## src/rtl/r8_booth_encode_stage.sv

```systemverilog
// Radix-8 Booth encoding stage: registers the operands (S1), then computes
// the four signed multiples of X and the per-group Booth selects into an
// output register (S2). Valid/ready handshake on both sides.
module r8_booth_encode_stage #(
  parameter  int N = 16,
  localparam int G = N / 3 + 1,
  localparam int W = N + 3
) (
  input  logic           clk,
  input  logic           rst_n,
  input  logic           in_valid,
  output logic           in_ready,
  input  logic [N-1:0]   x_in,
  input  logic [N-1:0]   y_in,
  input  logic           tc_in,
  output logic           out_valid,
  input  logic           out_ready,
  output logic [W-1:0]   mult1,
  output logic [W-1:0]   mult2,
  output logic [W-1:0]   mult3,
  output logic [W-1:0]   mult4,
  output logic [5*G-1:0] be_sel
);

  localparam int YW = 3 * G;

  // Booth group {b3,b2,b1,b0} -> {neg, sel4X, sel3X, sel2X, sel1X}.
  // 1111 encodes zero with neg set; the consumer applies the +1 correction.
  function automatic logic [4:0] booth_enc(input logic [3:0] grp);
    logic [4:0] enc;
    case (grp)
      4'b0000:          enc = 5'b00000;
      4'b0001, 4'b0010: enc = 5'b00001;
      4'b0011, 4'b0100: enc = 5'b00010;
      4'b0101, 4'b0110: enc = 5'b00100;
      4'b0111:          enc = 5'b01000;
      4'b1000:          enc = 5'b11000;
      4'b1001, 4'b1010: enc = 5'b10100;
      4'b1011, 4'b1100: enc = 5'b10010;
      4'b1101, 4'b1110: enc = 5'b10001;
      default:          enc = 5'b10000;
    endcase
    return enc;
  endfunction

  logic           s1_valid_q, s1_valid_d;
  logic [N-1:0]   x_q, x_d;
  logic [N-1:0]   y_q, y_d;
  logic           tc_q, tc_d;

  logic           out_valid_q, out_valid_d;
  logic [W-1:0]   mult1_q, mult1_d;
  logic [W-1:0]   mult2_q, mult2_d;
  logic [W-1:0]   mult3_q, mult3_d;
  logic [W-1:0]   mult4_q, mult4_d;
  logic [5*G-1:0] be_sel_q, be_sel_d;

  logic           s1_load;
  logic           s2_load;
  logic [W-1:0]   xext;
  logic [YW-1:0]  yext;
  logic [YW:0]    ypad;
  logic [W-1:0]   m3_calc;
  logic [5*G-1:0] be_calc;

  // Handshake: S2 frees when empty or being consumed; S1 accepts when empty
  // or when its beat is advancing into S2 this cycle.
  always_comb begin
    s2_load  = s1_valid_q && (!out_valid_q || out_ready);
    in_ready = !s1_valid_q || (!out_valid_q || out_ready);
    s1_load  = in_valid && in_ready;
  end

  // Operand extension, multiples and Booth group encoding from S1 contents.
  always_comb begin
    xext    = {{3{tc_q & x_q[N-1]}}, x_q};
    yext    = {{(YW-N){tc_q & y_q[N-1]}}, y_q};
    ypad    = {yext, 1'b0};
    m3_calc = xext + (xext << 1);
    be_calc = '0;
    for (int unsigned g = 0; g < G; g++) begin
      be_calc[5*g +: 5] = booth_enc(ypad[3*g +: 4]);
    end
  end

  // S1 next state: capture a new beat, or empty once its beat moves on.
  always_comb begin
    s1_valid_d = s1_valid_q;
    x_d        = x_q;
    y_d        = y_q;
    tc_d       = tc_q;
    if (s1_load) begin
      s1_valid_d = 1'b1;
      x_d        = x_in;
      y_d        = y_in;
      tc_d       = tc_in;
    end else if (s2_load) begin
      s1_valid_d = 1'b0;
    end
  end

  // S2 next state: load computed results, or drop valid once consumed.
  always_comb begin
    out_valid_d = out_valid_q;
    mult1_d     = mult1_q;
    mult2_d     = mult2_q;
    mult3_d     = mult3_q;
    mult4_d     = mult4_q;
    be_sel_d    = be_sel_q;
    if (s2_load) begin
      out_valid_d = 1'b1;
      mult1_d     = xext;
      mult2_d     = xext << 1;
      mult3_d     = m3_calc;
      mult4_d     = xext << 2;
      be_sel_d    = be_calc;
    end else if (out_ready) begin
      out_valid_d = 1'b0;
    end
  end

  // Pipeline registers with asynchronous active-low clear.
  always_ff @(posedge clk or negedge rst_n) begin
    if (!rst_n) begin
      s1_valid_q  <= 1'b0;
      x_q         <= '0;
      y_q         <= '0;
      tc_q        <= 1'b0;
      out_valid_q <= 1'b0;
      mult1_q     <= '0;
      mult2_q     <= '0;
      mult3_q     <= '0;
      mult4_q     <= '0;
      be_sel_q    <= '0;
    end else begin
      s1_valid_q  <= s1_valid_d;
      x_q         <= x_d;
      y_q         <= y_d;
      tc_q        <= tc_d;
      out_valid_q <= out_valid_d;
      mult1_q     <= mult1_d;
      mult2_q     <= mult2_d;
      mult3_q     <= mult3_d;
      mult4_q     <= mult4_d;
      be_sel_q    <= be_sel_d;
    end
  end

  assign out_valid = out_valid_q;
  assign mult1     = mult1_q;
  assign mult2     = mult2_q;
  assign mult3     = mult3_q;
  assign mult4     = mult4_q;
  assign be_sel    = be_sel_q;

endmodule
```

## config.mk

```make
export PLATFORM = ihp-sg13g2
export DESIGN_NAME = r8_booth_encode_stage
export DESIGN_NICKNAME = d
export VERILOG_FILES = /design/src/rtl/r8_booth_encode_stage.sv
export SDC_FILE = /design/constraint.sdc
export NUM_CORES = 1
export LEC_CHECK = 0
export ABC_CLOCK_PERIOD_IN_PS = 3900
export BUFFER_PORTS_ARGS = -buffer_cell sg13g2_buf_2
export CORE_AREA = 20 20 146 149
export CTS_BUF_LIST = sg13g2_buf_4 sg13g2_buf_8
export CTS_CLUSTER_DIAMETER = 120
export DETAILED_ROUTE_END_ITERATION = 10
export DIE_AREA = 0 0 166 169
export GPL_TIMING_DRIVEN = 1
export MAX_ROUTING_LAYER = Metal4
export PLACE_DENSITY = 0.88
export SLEW_MARGIN = 0
export SYNTH_ARGS = -nofsm -noshare
export SYNTH_HDL_FRONTEND = slang
export SYNTH_SLANG_ARGS = --single-unit
```

## constraint.sdc

```tcl
create_clock -name clk -period 3.9 [get_ports clk]
set_input_delay 0.585 -clock clk [delete_from_list [all_inputs] [get_ports clk]]
set_output_delay 0.585 -clock clk [all_outputs]
set_load 0.005 [all_outputs]
```

-- Word level (Yosys, flattened, before mapping)
Memories as Yosys holds them, arrays and structs flattened. A register that Yosys moved wholly into a read port is not among the register bits.
Cells that the tools add are included.
- equal/unequal tests: 7
- reduce and logical (&&, ||, !) cells: 14
- mux-type cells: 5
- bitwise logic cells: 2
- add/sub/neg operators: 1
- operators by type and width (kind ; count):
    case mux 5 bit (8 select lines) ; 1
    adder 17 x 18 -> 19 bit ; 1
    equality test 3 bit (second input constant) ; 4
    zero test 1 bit ; 7
    equality test 3 x 2 -> 1 bit (second input constant) ; 2
    two-way mux 1 bit ; 4
    nonzero test 2 bit ; 2
    equality test 3 x 1 -> 1 bit (second input constant) ; 1
    zero test 3 bit ; 1
    bitwise AND 1 bit ; 2
    logical AND 1 bit ; 2
    logical OR 1 bit ; 2
- ROM bits: 400
- output and inout bits: 108
- register bits: 135
- memories kept: 5
- memories (memory ; words ; width ; rd ports ; clocked after memory_dff ; wr ports ; line ; source):
    (name not given) ; 16 ; 5 ; 1 ; 1 ; 0 ; 31 ; case (grp)
    (name not given) ; 16 ; 5 ; 1 ; 1 ; 0 ; 31 ;
    (name not given) ; 16 ; 5 ; 1 ; 1 ; 0 ; 31 ;
    (name not given) ; 16 ; 5 ; 1 ; 1 ; 0 ; 31 ;
    (name not given) ; 16 ; 5 ; 1 ; 1 ; 0 ; 31 ;

-- Logic depth before layout (Yosys ltp)
Gate-level depths: netlist (run 1).
- depth after elaboration: 5
- depth in mapped cells: 9

-- Least setup slack after synthesis (run 1)
Ideal clock, no wire load.
- path type: input port to flip-flop
- start: input out_ready
- end: register x_q[5]
- setup time: 0.123 ns
- data required time: 3.777 ns
- stages on the path: 5
- data arrival time: 1.347 ns
- path slack: 2.430 ns
- path through: nand3b_1 > nand2_1 > buf_1 > buf_1 > mux2_2
- cells in the longest elaborated chain, start to end: 3
- RTL lines (what ; line ; source):
    from (decl) ; 17 ; input logic out_ready,
    logical OR 1 bit (2 in a row) ; 70 ; in_ready = !s1_valid_q || (!out_valid_q || out_ready);
    logical AND 1 bit ; 71 ; s1_load = in_valid && in_ready;
    to (signal assigned) ; 126 ; x_q <= '0;
    to (signal assigned) ; 137 ; x_q <= x_d;
    to (decl) ; 47 ; logic [N-1:0] x_q, x_d;
Every way passes these cells.
A chain may end at the register's enable or synchronous reset.

-- Worst setup path in the final report (run 1)
- start: register x_q[9]
- end: register mult3_q[15] (netlist: mult3[15])
- cells in the longest elaborated chain, start to end: 1
- RTL lines (what ; line ; source):
    adder 17 x 18 -> 19 bit ; 79 ; m3_calc = xext + (xext << 1);
    to (signal assigned) ; 143 ; mult3_q <= mult3_d;
    to (decl) ; 54 ; logic [W-1:0] mult3_q, mult3_d;
Every way passes these cells.

==> flow_metrics.env, run 1 <==
export IMPL_cpMostUsedCell="buf_1"
export IMPL_grt_use_metal2=0.2334
export IMPL_violations="fanout limit"
export IMPL_power_density_nw_per_um2=285.6
export IMPL_wl_metal4_um=475
export IMPL_grt_pass1_vias=3928
export IMPL_endpoint_kind="flop"
export IMPL_dpl_hpwl_um=14190
export IMPL_drv_fanout=1
export IMPL_numClockSinks=97
export IMPL_path_clk_slew_ns=0.04
export IMPL_drv_cap=0
export IMPL_gr_usage_all_layers=0.1191
export IMPL_hold_path_class="reg -> reg"
export IMPL_crit_buf_inv=2
export IMPL_setup_viol=0
export IMPL_grt_pass1_wl_um=27480
export IMPL_hold_buffers=0
export IMPL_avgSynthCellArea_sq_um=18.51
export IMPL_critPathTopFamily="simple AND/OR/NAND/NOR gates"
export IMPL_cts_root_buf="buf_4"
export IMPL_nets=654
export IMPL_post_cts_setup_buffers=0
export IMPL_yosysUniqueCellTypes=33
export IMPL_critPathSlowestCell="nor4_2"
export IMPL_via_per_inst=5.957
export IMPL_ctsLongestPathBuffers=2
export IMPL_die_w_um=166
export IMPL_final_antenna_net_count=0
export IMPL_worstPathCellList="buf_1, buf_1, nand3b_1, a21o_1, a22oi_1, nor4_2, or3_1, nand4_1, nand3_1"
export IMPL_synth_flop_cell="dfrbpq_1"
export IMPL_h_tree_depth=4
export IMPL_drcViolationCount=0
export IMPL_worstMarginPinSlew_ns=0.2542
export IMPL_worstPathMaxFanout=8
export IMPL_slew_violations=0
export IMPL_netlist_area_sq_um=9161
export IMPL_vdd_drop_max_mv=3.608
export IMPL_num_vias=3753
export IMPL_critPathRequiredTime_ns=4.11
export IMPL_core_area_sq_um=15690
export IMPL_fp_row_count=33
export IMPL_ys_warn_count=2
export IMPL_cp_arrival_ns=1.89
export IMPL_ios=145
export IMPL_fillers=747
export IMPL_p_leak_nw=408.3
export IMPL_taps=0
export IMPL_critical_path_class="reg -> reg"
export IMPL_relSlewSlack=0.8986
export IMPL_drt_total_wl_um=17830
export IMPL_die_area_sq_um=28050
export IMPL_cpPeakStageDelay_ns=0.23
export IMPL_syn_to_final_growth_pct=12.46
export IMPL_synthTopCellsByArea="dfrbpq_1 52%, mux2_1 10%, buf_1 5.5%"
export IMPL_routedWlPerCell_um=28.31
export IMPL_port_buffers=139
export IMPL_first_pass_iters=4
export IMPL_cts_buffers=17
export IMPL_fmax_ghz=0.5975
export IMPL_rsz0062_at_grt="false"
export IMPL_n_antenna_cell=0
export IMPL_grt_use_metal3=0.1220
export IMPL_gp_congestion=0.7044
export IMPL_die_h_um=169
export IMPL_status="complete, but fails checks"
export IMPL_first_iter_violations=188
export IMPL_ys_seq_area_frac=0.5188
export IMPL_fin_crit_sh=0.4291
export IMPL_wirelength_metal2_um=10000
export IMPL_fin_ws_ns=2.226
export IMPL_final_util=0.6567
export IMPL_route_metal3_wl_um=7354
export IMPL_cts_tree="built"
export IMPL_use_metal4=0.0008154
export IMPL_gr_max_usage_layer="Metal2"
export IMPL_skew_ns=0.005009
export IMPL_antenna_found_initial=0
export IMPL_clock_latency_ns=0.33
export IMPL_grt_max_degree=17
export IMPL_yosys_area_top_type="dfrbpq_1"
export IMPL_ys_seq_elements=97
export IMPL_fin_crit_ns=1.674
export IMPL_fin_tns_setup_ns=0
export IMPL_worst_setup_path_start_kind="flop"
export IMPL_drive_gt1_frac=0.2571
export IMPL_synth_cells=495
export IMPL_power_total_mw=2.943
export IMPL_yosysTopAreaCellShare=0.5188
export IMPL_start_util=0.5840
export IMPL_cts_resized=0
export IMPL_fin_hold_ws_ns=0.2819
export IMPL_hold_viol=0
export IMPL_grt_ovfl_total=0
export IMPL_dpl_worst_slack_ns=2.077
worst paths after layout:
check	cells past startpoint	slack (ns)	to	start
worst max register to register	9	2.23	mult3[15]$_DFFE_PN0P_	x_q[9]$_DFFE_PN0P_
worst max-delay path	9	2.23	mult3[15]$_DFFE_PN0P_	x_q[9]$_DFFE_PN0P_
worst min register to register	2	0.28	mult3[10]$_DFFE_PN0P_	mult3[10]$_DFFE_PN0P_
min in group asynchronous	1	0.46	be_sel[3]$_DFFE_PN0P_	rst_n
max in group asynchronous	5	2.55	mult3[0]$_DFFE_PN0P_	rst_n
worst min-delay path	2	0.28	mult3[10]$_DFFE_PN0P_	mult3[10]$_DFFE_PN0P_
per-stage QoR:
step,cells,cell area [sq um]
finish,630,10300
global route,630,10300
CTS,630,10300
detailed placement,598,9829
global placement,598,9829
floorplan,499,9190
metal layers:
layer / vias up / part of all wire
Metal1: 1947 / -
Metal2: 1713 / 0.56
Metal3: 93 / 0.41
Metal4: 0 / 0.027
Metal5: - / 0
cells by family after synthesis:
group                     synth area share
and+or+nand+nor                     0.1155
xor gates and xnor gates           0.05071
DFF                                 0.5188
AOI/OAI and AO/OA                  0.08806
muxes                               0.1074
buffers and inverters               0.1188
other                            0.0007923
synth_stat cells, types with 8 or more instances:
library cell / instances
inv_1: 23
o21ai_1: 43
mux2_1: 52
a21o_1: 9
nand3_1: 8
dfrbpq_1: 97
nand2b_1: 10
a21oi_1: 9
nand2_1: 46
xnor2_1: 25
nor2_1: 13
a22oi_1: 19
buf_8: 12
buf_1: 69
registers in the layout (all words and copies together) (netlist names):
name / cells
be_sel: 28
mult2: 15
mult3: 19
out_valid: 1
s1_valid_q: 1
tc_q: 1
x_q: 16
y_q: 16
power by group:
part,internal (mW),total [mW],switching (mW)
combinational,0.330,0.611,0.281
clock,0.321,0.573,0.252
sequential,1.63,1.76,0.129
total,2.28,2.94,0.662
final cells by class:
class	count	area [sq um]	area share
multi-input cells	287	3313	0.3216
clock buffers	17	391.9	0.03804
flip-flops and latches	97	4752	0.4613
tie cells	5	36.29	0.003522
inverters	23	125.2	0.01215
clock inverters	15	81.65	0.007925
repair buffers	186	1602	0.1555
layout by cell type, fill, tap and decap left out, drive strengths merged:
| cell | synthesis | final |
|---|---|---|
| nand3b | 6 | 6 |
| nand4 | 7 | 7 |
| nand2b | 11 | 11 |
| tielo | 1 | 5 |
| nor2b | 7 | 7 |
| dfrbpq | 97 | 97 |
| a21oi | 9 | 9 |
| and2 | 7 | 7 |
| o21ai | 43 | 43 |
| a21o | 9 | 9 |
| a22oi | 19 | 19 |
| nand3 | 8 | 8 |
| buf | 87 | 203 |
| xnor2 | 25 | 25 |
| or4 | 1 | 1 |
| mux2 | 54 | 54 |
| inv | 23 | 38 |
| xor2 | 7 | 7 |
| nor4 | 3 | 3 |
| or2 | 2 | 2 |
| a221oi | 1 | 1 |
| nor2 | 13 | 13 |
| or3 | 3 | 3 |
| nand2 | 46 | 46 |
| nor3 | 6 | 6 |
worst reg2reg max path, stage by stage, from the launching register on:
cell and delay [ns]:
dfrbpq_1 0.22, buf_1 0.17, buf_1 0.17, nand3b_1 0.11, a21o_1 0.11, a22oi_1 0.15
nor4_2 0.24, or3_1 0.16, nand4_1 0.14, nand3_1 0.08
Note: power is estimated with default switching activity, not from simulation.
==> run 2: changes to the inputs <==
Settings changed: ABC_CLOCK_PERIOD_IN_PS 3900 to 1400, CORE_AREA 20 20 146 149 to 20 20 157 160, DIE_AREA 0 0 166 169 to 0 0 177 180, PLACE_DENSITY 0.88 to 0.79.
Clock period 3.9 ns to 1.4 ns, I/O delays scaled along.
==> flow_metrics.env, run 2 (synthesized netlist as in run 1, its figures left out) <==
export IMPL_status="complete, but fails checks"
export IMPL_violations="fanout limit"
export IMPL_nets=667
export IMPL_hold_depth=2
export IMPL_cp_arrival_ns=1.56
export IMPL_cts_tree="built"
export IMPL_relSlewSlack=0.9069
export IMPL_fillers=975
export IMPL_mostFrequentLayoutCell="buf_2"
export IMPL_via_per_inst=5.844
export IMPL_drive_gt1_frac=0.2846
export IMPL_largest_reg_flops=28
export IMPL_numClockSinks=97
export IMPL_worstPathMaxFanout=6
export IMPL_ctsLongestPathBuffers=2
export IMPL_fin_tns_setup_ns=0
export IMPL_fin_cells=643
export IMPL_setup_viol=0
export IMPL_hold_viol=0
export IMPL_first_pass_iters=4
export IMPL_fp_row_count=36
export IMPL_drt_total_wl_um=17900
export IMPL_hold_path_class="in -> reg"
export IMPL_die_area_sq_um=31860
export IMPL_gr_usage_all_layers=0.1044
export IMPL_die_h_um=180
export IMPL_gp_congestion=0.6719
export IMPL_ios=145
export IMPL_start_util=0.4921
export IMPL_port_buffers=139
export IMPL_power_total_mw=8.271
export IMPL_drv_cap=0
export IMPL_dp_cells=609
export IMPL_worst_setup_path_start_kind="flop"
export IMPL_worstMarginPinSlew_ns=0.2334
export IMPL_final_antenna_net_count=0
export IMPL_p_leak_nw=581.8
export IMPL_grt_max_degree=17
export IMPL_sequentialPowerShare=0.591
export IMPL_clock_latency_ns=0.35
export IMPL_critical_path_class="reg -> reg"
export IMPL_drv_fanout=1
export IMPL_h_tree_depth=4
export IMPL_grt_pass1_vias=3890
export IMPL_power_density_nw_per_um2=788.7
export IMPL_skew_ns=0.006869
export IMPL_antenna_found_initial=0
export IMPL_endpoint_kind="flop"
export IMPL_path_clk_slew_ns=0.04
export IMPL_cts_root_buf="buf_4"
export IMPL_fin_crit_sh=0.9530
export IMPL_p_int_mw=6.389
export IMPL_grt_ovfl_total=0
export IMPL_switching_share=0.2275
export IMPL_drcViolationCount=0
export IMPL_cts_buffers=17
export IMPL_routedWlPerCell_um=27.84
export IMPL_critPathRequiredTime_ns=1.62
export IMPL_vdd_drop_max_mv=10.49
export IMPL_fmax_ghz=0.7495
export IMPL_dpl_hpwl_um=14120
export IMPL_dpl_worst_slack_ns=0.06465
export IMPL_r2r_cells=7
export IMPL_die_w_um=177
export IMPL_mostFrequentLayoutCells="154 x buf_2, 96 x dfrbpq_1, 52 x mux2_1, 46 x nand2_1, 43 x o21ai_1"
export IMPL_core_area_sq_um=18620
export IMPL_p_sw_mw=1.882
export IMPL_fin_crit_ns=1.334
export IMPL_syn_to_final_growth_pct=14.48
export IMPL_taps=0
export IMPL_hold_buffers=0
export IMPL_first_iter_violations=233
export IMPL_p_comb_frac=0.212
export IMPL_fin_ws_ns=0.06585
export IMPL_slew_violations=0
export IMPL_clockPowerShare=0.198
export IMPL_num_vias=3758
export IMPL_n_antenna_cell=0
export IMPL_grt_pass1_wl_um=27450
==> run 2: cell types whose count changed in the layout (fill, tap and decap cells not counted), sizes merged <==
cell  before  now
buf      203  216
==> run 2: worst max-delay path, stage by stage, from the launching register on <==
cell	delay, ns
dfrbpq_1	0.22
o21ai_1	0.10
and2_2	0.15
a22oi_1	0.17
nor4_2	0.23
or3_1	0.15
nand4_1	0.13
nand3_1	0.07
==> run 2: worst paths after layout <==
kind                                               end             startpoint  slack, ns
worst max-delay path             mult3[15]$_DFFE_PN0P_     x_q[3]$_DFFE_PN0P_       0.07
worst min-delay path            s1_valid_q$_DFFE_PN0P_               in_valid       0.04
worst max register to register   mult3[15]$_DFFE_PN0P_     x_q[3]$_DFFE_PN0P_       0.07
worst min register to register   mult3[12]$_DFFE_PN0P_  mult3[12]$_DFFE_PN0P_       0.29
max in group asynchronous          x_q[10]$_DFFE_PN0P_                  rst_n       0.84
min in group asynchronous          y_q[10]$_DFFE_PN0P_                  rst_n       0.11
==> run 2: metal layers <==
metal	wire, um	GRT usage	vias to the layer above
Metal1	-	-	1973
Metal2	9959	0.1945	1722
Metal3	7675	0.1137	63
Metal4	269	0.002508	0
Metal5	0	-	-
==> run 2: area by class of cell <==
class                      count  area (sq um)  share of cell area
clock buffer                  17         391.9             0.03737
clock inverter                15         81.65            0.007785
inverter                      23         125.2             0.01194
multi-input combinational    287          3319              0.3164
sequential                    97          4754              0.4533
tie                            5         36.29            0.003460
timing repair buffer         199          1780              0.1697
==> run 2: timing repair <==
item	CTS	global route
hold endpoints to repair	0	0
setup buffers	0	2
endpoints found under the setup margin	0	6
resized for setup	0	3
==> run 2: power by group through the flow <==
stage | sequential [mW] | combinational, mW | clock [mW]
final | 4.89 | 1.75 | 1.63
after global routing | 4.95 | 1.93 | 1.77
after CTS | 4.89 | 1.77 | 1.67
after detailed placement | 4.93 | 1.76 | 0
after global placement | 4.91 | 1.72 | 0
after floorplan | 4.79 | 1.19 | 0
==> run 2: metrics by stage <==
| stage | instance area, sq um | hold WS [ns] | util |
|---|---|---|---|
| final | 10490 | 0.03696 | 0.5634 |
| after global routing | 10490 | 0.006640 | 0.5634 |
| after CTS | 10460 | 0.01961 | 0.5621 |
| after detailed placement | 9990 | 0.2762 | 0.5366 |
| after global placement | 9990 | 0.2733 | 0.5366 |
| after floorplan | 9190 | 0.2698 | - |
==> run 3: changes to the inputs <==
Settings changed: ABC_CLOCK_PERIOD_IN_PS 1400 to 1250, CORE_AREA 20 20 157 160 to 20 20 151 154, DIE_AREA 0 0 177 180 to 0 0 171 174, PLACE_DENSITY 0.79 to 0.82, SLEW_MARGIN 0 to 40.
Clock period 1.4 ns to 1.25 ns, I/O delays scaled along.
==> flow_metrics.env, run 3 (synthesized netlist as in run 1, its figures left out) <==
export IMPL_status="complete, but fails checks"
export IMPL_violations="fanout limit, setup timing"
export IMPL_drcViolationCount=0
export IMPL_critical_path_class="reg -> reg"
export IMPL_cpPeakStageDelay_ns=0.22
export IMPL_critPathTopFamily="simple AND/OR/NAND/NOR gates"
export IMPL_final_antenna_net_count=0
export IMPL_grt_max_degree=17
export IMPL_mostFrequentLayoutCell="buf_2"
export IMPL_worst_setup_path_start_kind="flop"
export IMPL_cts_root_buf="buf_4"
export IMPL_rsz0062_at_grt="true"
export IMPL_ios=145
export IMPL_die_area_sq_um=29750
export IMPL_setup_viol=6
export IMPL_final_util=0.6381
export IMPL_p_leak_nw=459.7
export IMPL_hold_path_class="in -> reg"
export IMPL_first_pass_iters=4
export IMPL_num_vias=3905
export IMPL_cts_buffers=17
export IMPL_largest_reg_flops=28
export IMPL_sequentialPowerShare=0.586
export IMPL_start_util=0.5460
export IMPL_core_area_sq_um=16780
export IMPL_fin_crit_sh=1.038
export IMPL_clock_latency_ns=0.34
export IMPL_power_density_nw_per_um2=871.7
export IMPL_dpl_hpwl_um=14210
export IMPL_gp_congestion=0.6531
export IMPL_nets=683
export IMPL_worstPathCellList="nor2b_1, nand3_1, a22oi_1, nor4_2, o21ai_1, nand4_1, nand3_1"
export IMPL_relSlewSlack=0.8776
export IMPL_path_clk_slew_ns=0.04
export IMPL_gr_usage_all_layers=0.1113
export IMPL_drv_cap=0
export IMPL_crit_buf_inv=0
export IMPL_fp_row_count=34
export IMPL_clockPowerShare=0.194
export IMPL_fin_crit_ns=1.297
export IMPL_p_int_mw=7.220
export IMPL_die_w_um=171
export IMPL_grt_pass1_wl_um=27460
export IMPL_grt_pass1_vias=4008
export IMPL_critPathSlowestCell="dfrbpq_1"
export IMPL_worstMarginPinSlew_ns=0.3069
export IMPL_vdd_drop_max_mv=11.60
export IMPL_fin_ws_ns=-0.04710
export IMPL_cts_tree="built"
export IMPL_taps=0
export IMPL_worstPathMaxFanout=5
export IMPL_hold_viol=0
export IMPL_cpMostUsedCell="nand3_1"
export IMPL_drv_fanout=1
export IMPL_p_comb_frac=0.220
export IMPL_cp_arrival_ns=1.52
export IMPL_mostFrequentLayoutCells="150 x buf_2, 92 x dfrbpq_1, 54 x buf_1, 52 x mux2_1, 45 x nand2_1"
export IMPL_syn_to_final_growth_pct=16.87
export IMPL_first_iter_violations=183
export IMPL_ctsLongestPathBuffers=2
export IMPL_fmax_ghz=0.7710
export IMPL_drive_gt1_frac=0.2898
export IMPL_critPathRequiredTime_ns=1.47
export IMPL_skew_ns=0.007757
export IMPL_via_per_inst=5.926
export IMPL_antenna_found_initial=0
export IMPL_port_buffers=139
export IMPL_die_h_um=174
export IMPL_n_antenna_cell=0
export IMPL_endpoint_kind="flop"
export IMPL_power_total_mw=9.333
export IMPL_p_sw_mw=2.112
export IMPL_switching_share=0.2263
export IMPL_slew_violations=0
export IMPL_routedWlPerCell_um=27.57
export IMPL_numClockSinks=97
export IMPL_grt_ovfl_total=0
export IMPL_drt_total_wl_um=18170
export IMPL_h_tree_depth=4
-- run 3: timing repair --
| action | in CTS | in global routing |
|---|---|---|
| resized for setup | 5 | 7 |
| pin swaps | 10 | 16 |
| endpoints found under the hold margin | 0 | 1 |
| setup endpoints to repair | 6 | 9 |
| hold buffers | 0 | 1 |
| setup buffers | 3 | 7 |
| gates cloned | 0 | 0 |
-- run 3: final timing paths --
path / start / to / slack (ns) / cells past startpoint
hold reg to reg: mult3[11]$_DFFE_PN0P_ / mult3[11]$_DFFE_PN0P_ / 0.28 / 2
max in group asynchronous: rst_n / be_sel[11]$_DFFE_PN0P_ / 0.68 / 3
hold / removal: y_in[9] / y_q[9]$_DFFE_PN0P_ / 0.04 / 2
setup / recovery: x_q[10]$_DFFE_PN0P_ / mult3[15]$_DFFE_PN0P_ / -0.05 / 7
setup reg to reg: x_q[10]$_DFFE_PN0P_ / mult3[15]$_DFFE_PN0P_ / -0.05 / 7
min in group asynchronous: rst_n / be_sel[2]$_DFFE_PN0P_ / 0.12 / 1
-- run 3: per-stage QoR --
stage	TNS [ns]	setup WS [ns]	hold WS [ns]	instances	area (sq um)
after global routing	-0.7743	-0.1275	0.004977	659	10710
final	-0.1990	-0.04710	0.04416	659	10710
after CTS	-0.02029	-0.01563	0.002472	652	10610
after floorplan	-0.02570	-0.02570	0.2698	499	9192
after global placement	0	0.02225	0.2718	617	10090
after detailed placement	-0.2288	-0.04952	0.2768	617	10090
-- run 3: final cells by class --
type | count | area, sq um
fillers | 808 | 6073
flip-flops and latches | 97 | 4761
multi-input cells | 287 | 3333
repair buffers | 215 | 1978
clock buffers | 17 | 391.9
inverters | 23 | 125.2
clock inverters | 15 | 81.65
tie cells | 5 | 36.29
-- run 3: power groups by stage --
stage               clock network, mW  logic [mW]  registers [mW]
global route                     1.97        2.26            5.54
floorplan                           0        1.33            5.37
CTS                              1.85        2.04            5.48
detailed placement                  0        2.02            5.50
finish                           1.81        2.06            5.47
global placement                    0        1.95            5.48
-- run 3: routing by layer --
layer | part of all wire | vias up | wire length, um | GRT usage
Metal5 | 0 | - | 0 | -
Metal4 | 0.029 | 0 | 526 | 0
Metal3 | 0.43 | 100 | 7857 | 0.1234
Metal2 | 0.54 | 1811 | 9785 | 0.2073
Metal1 | - | 1994 | - | -
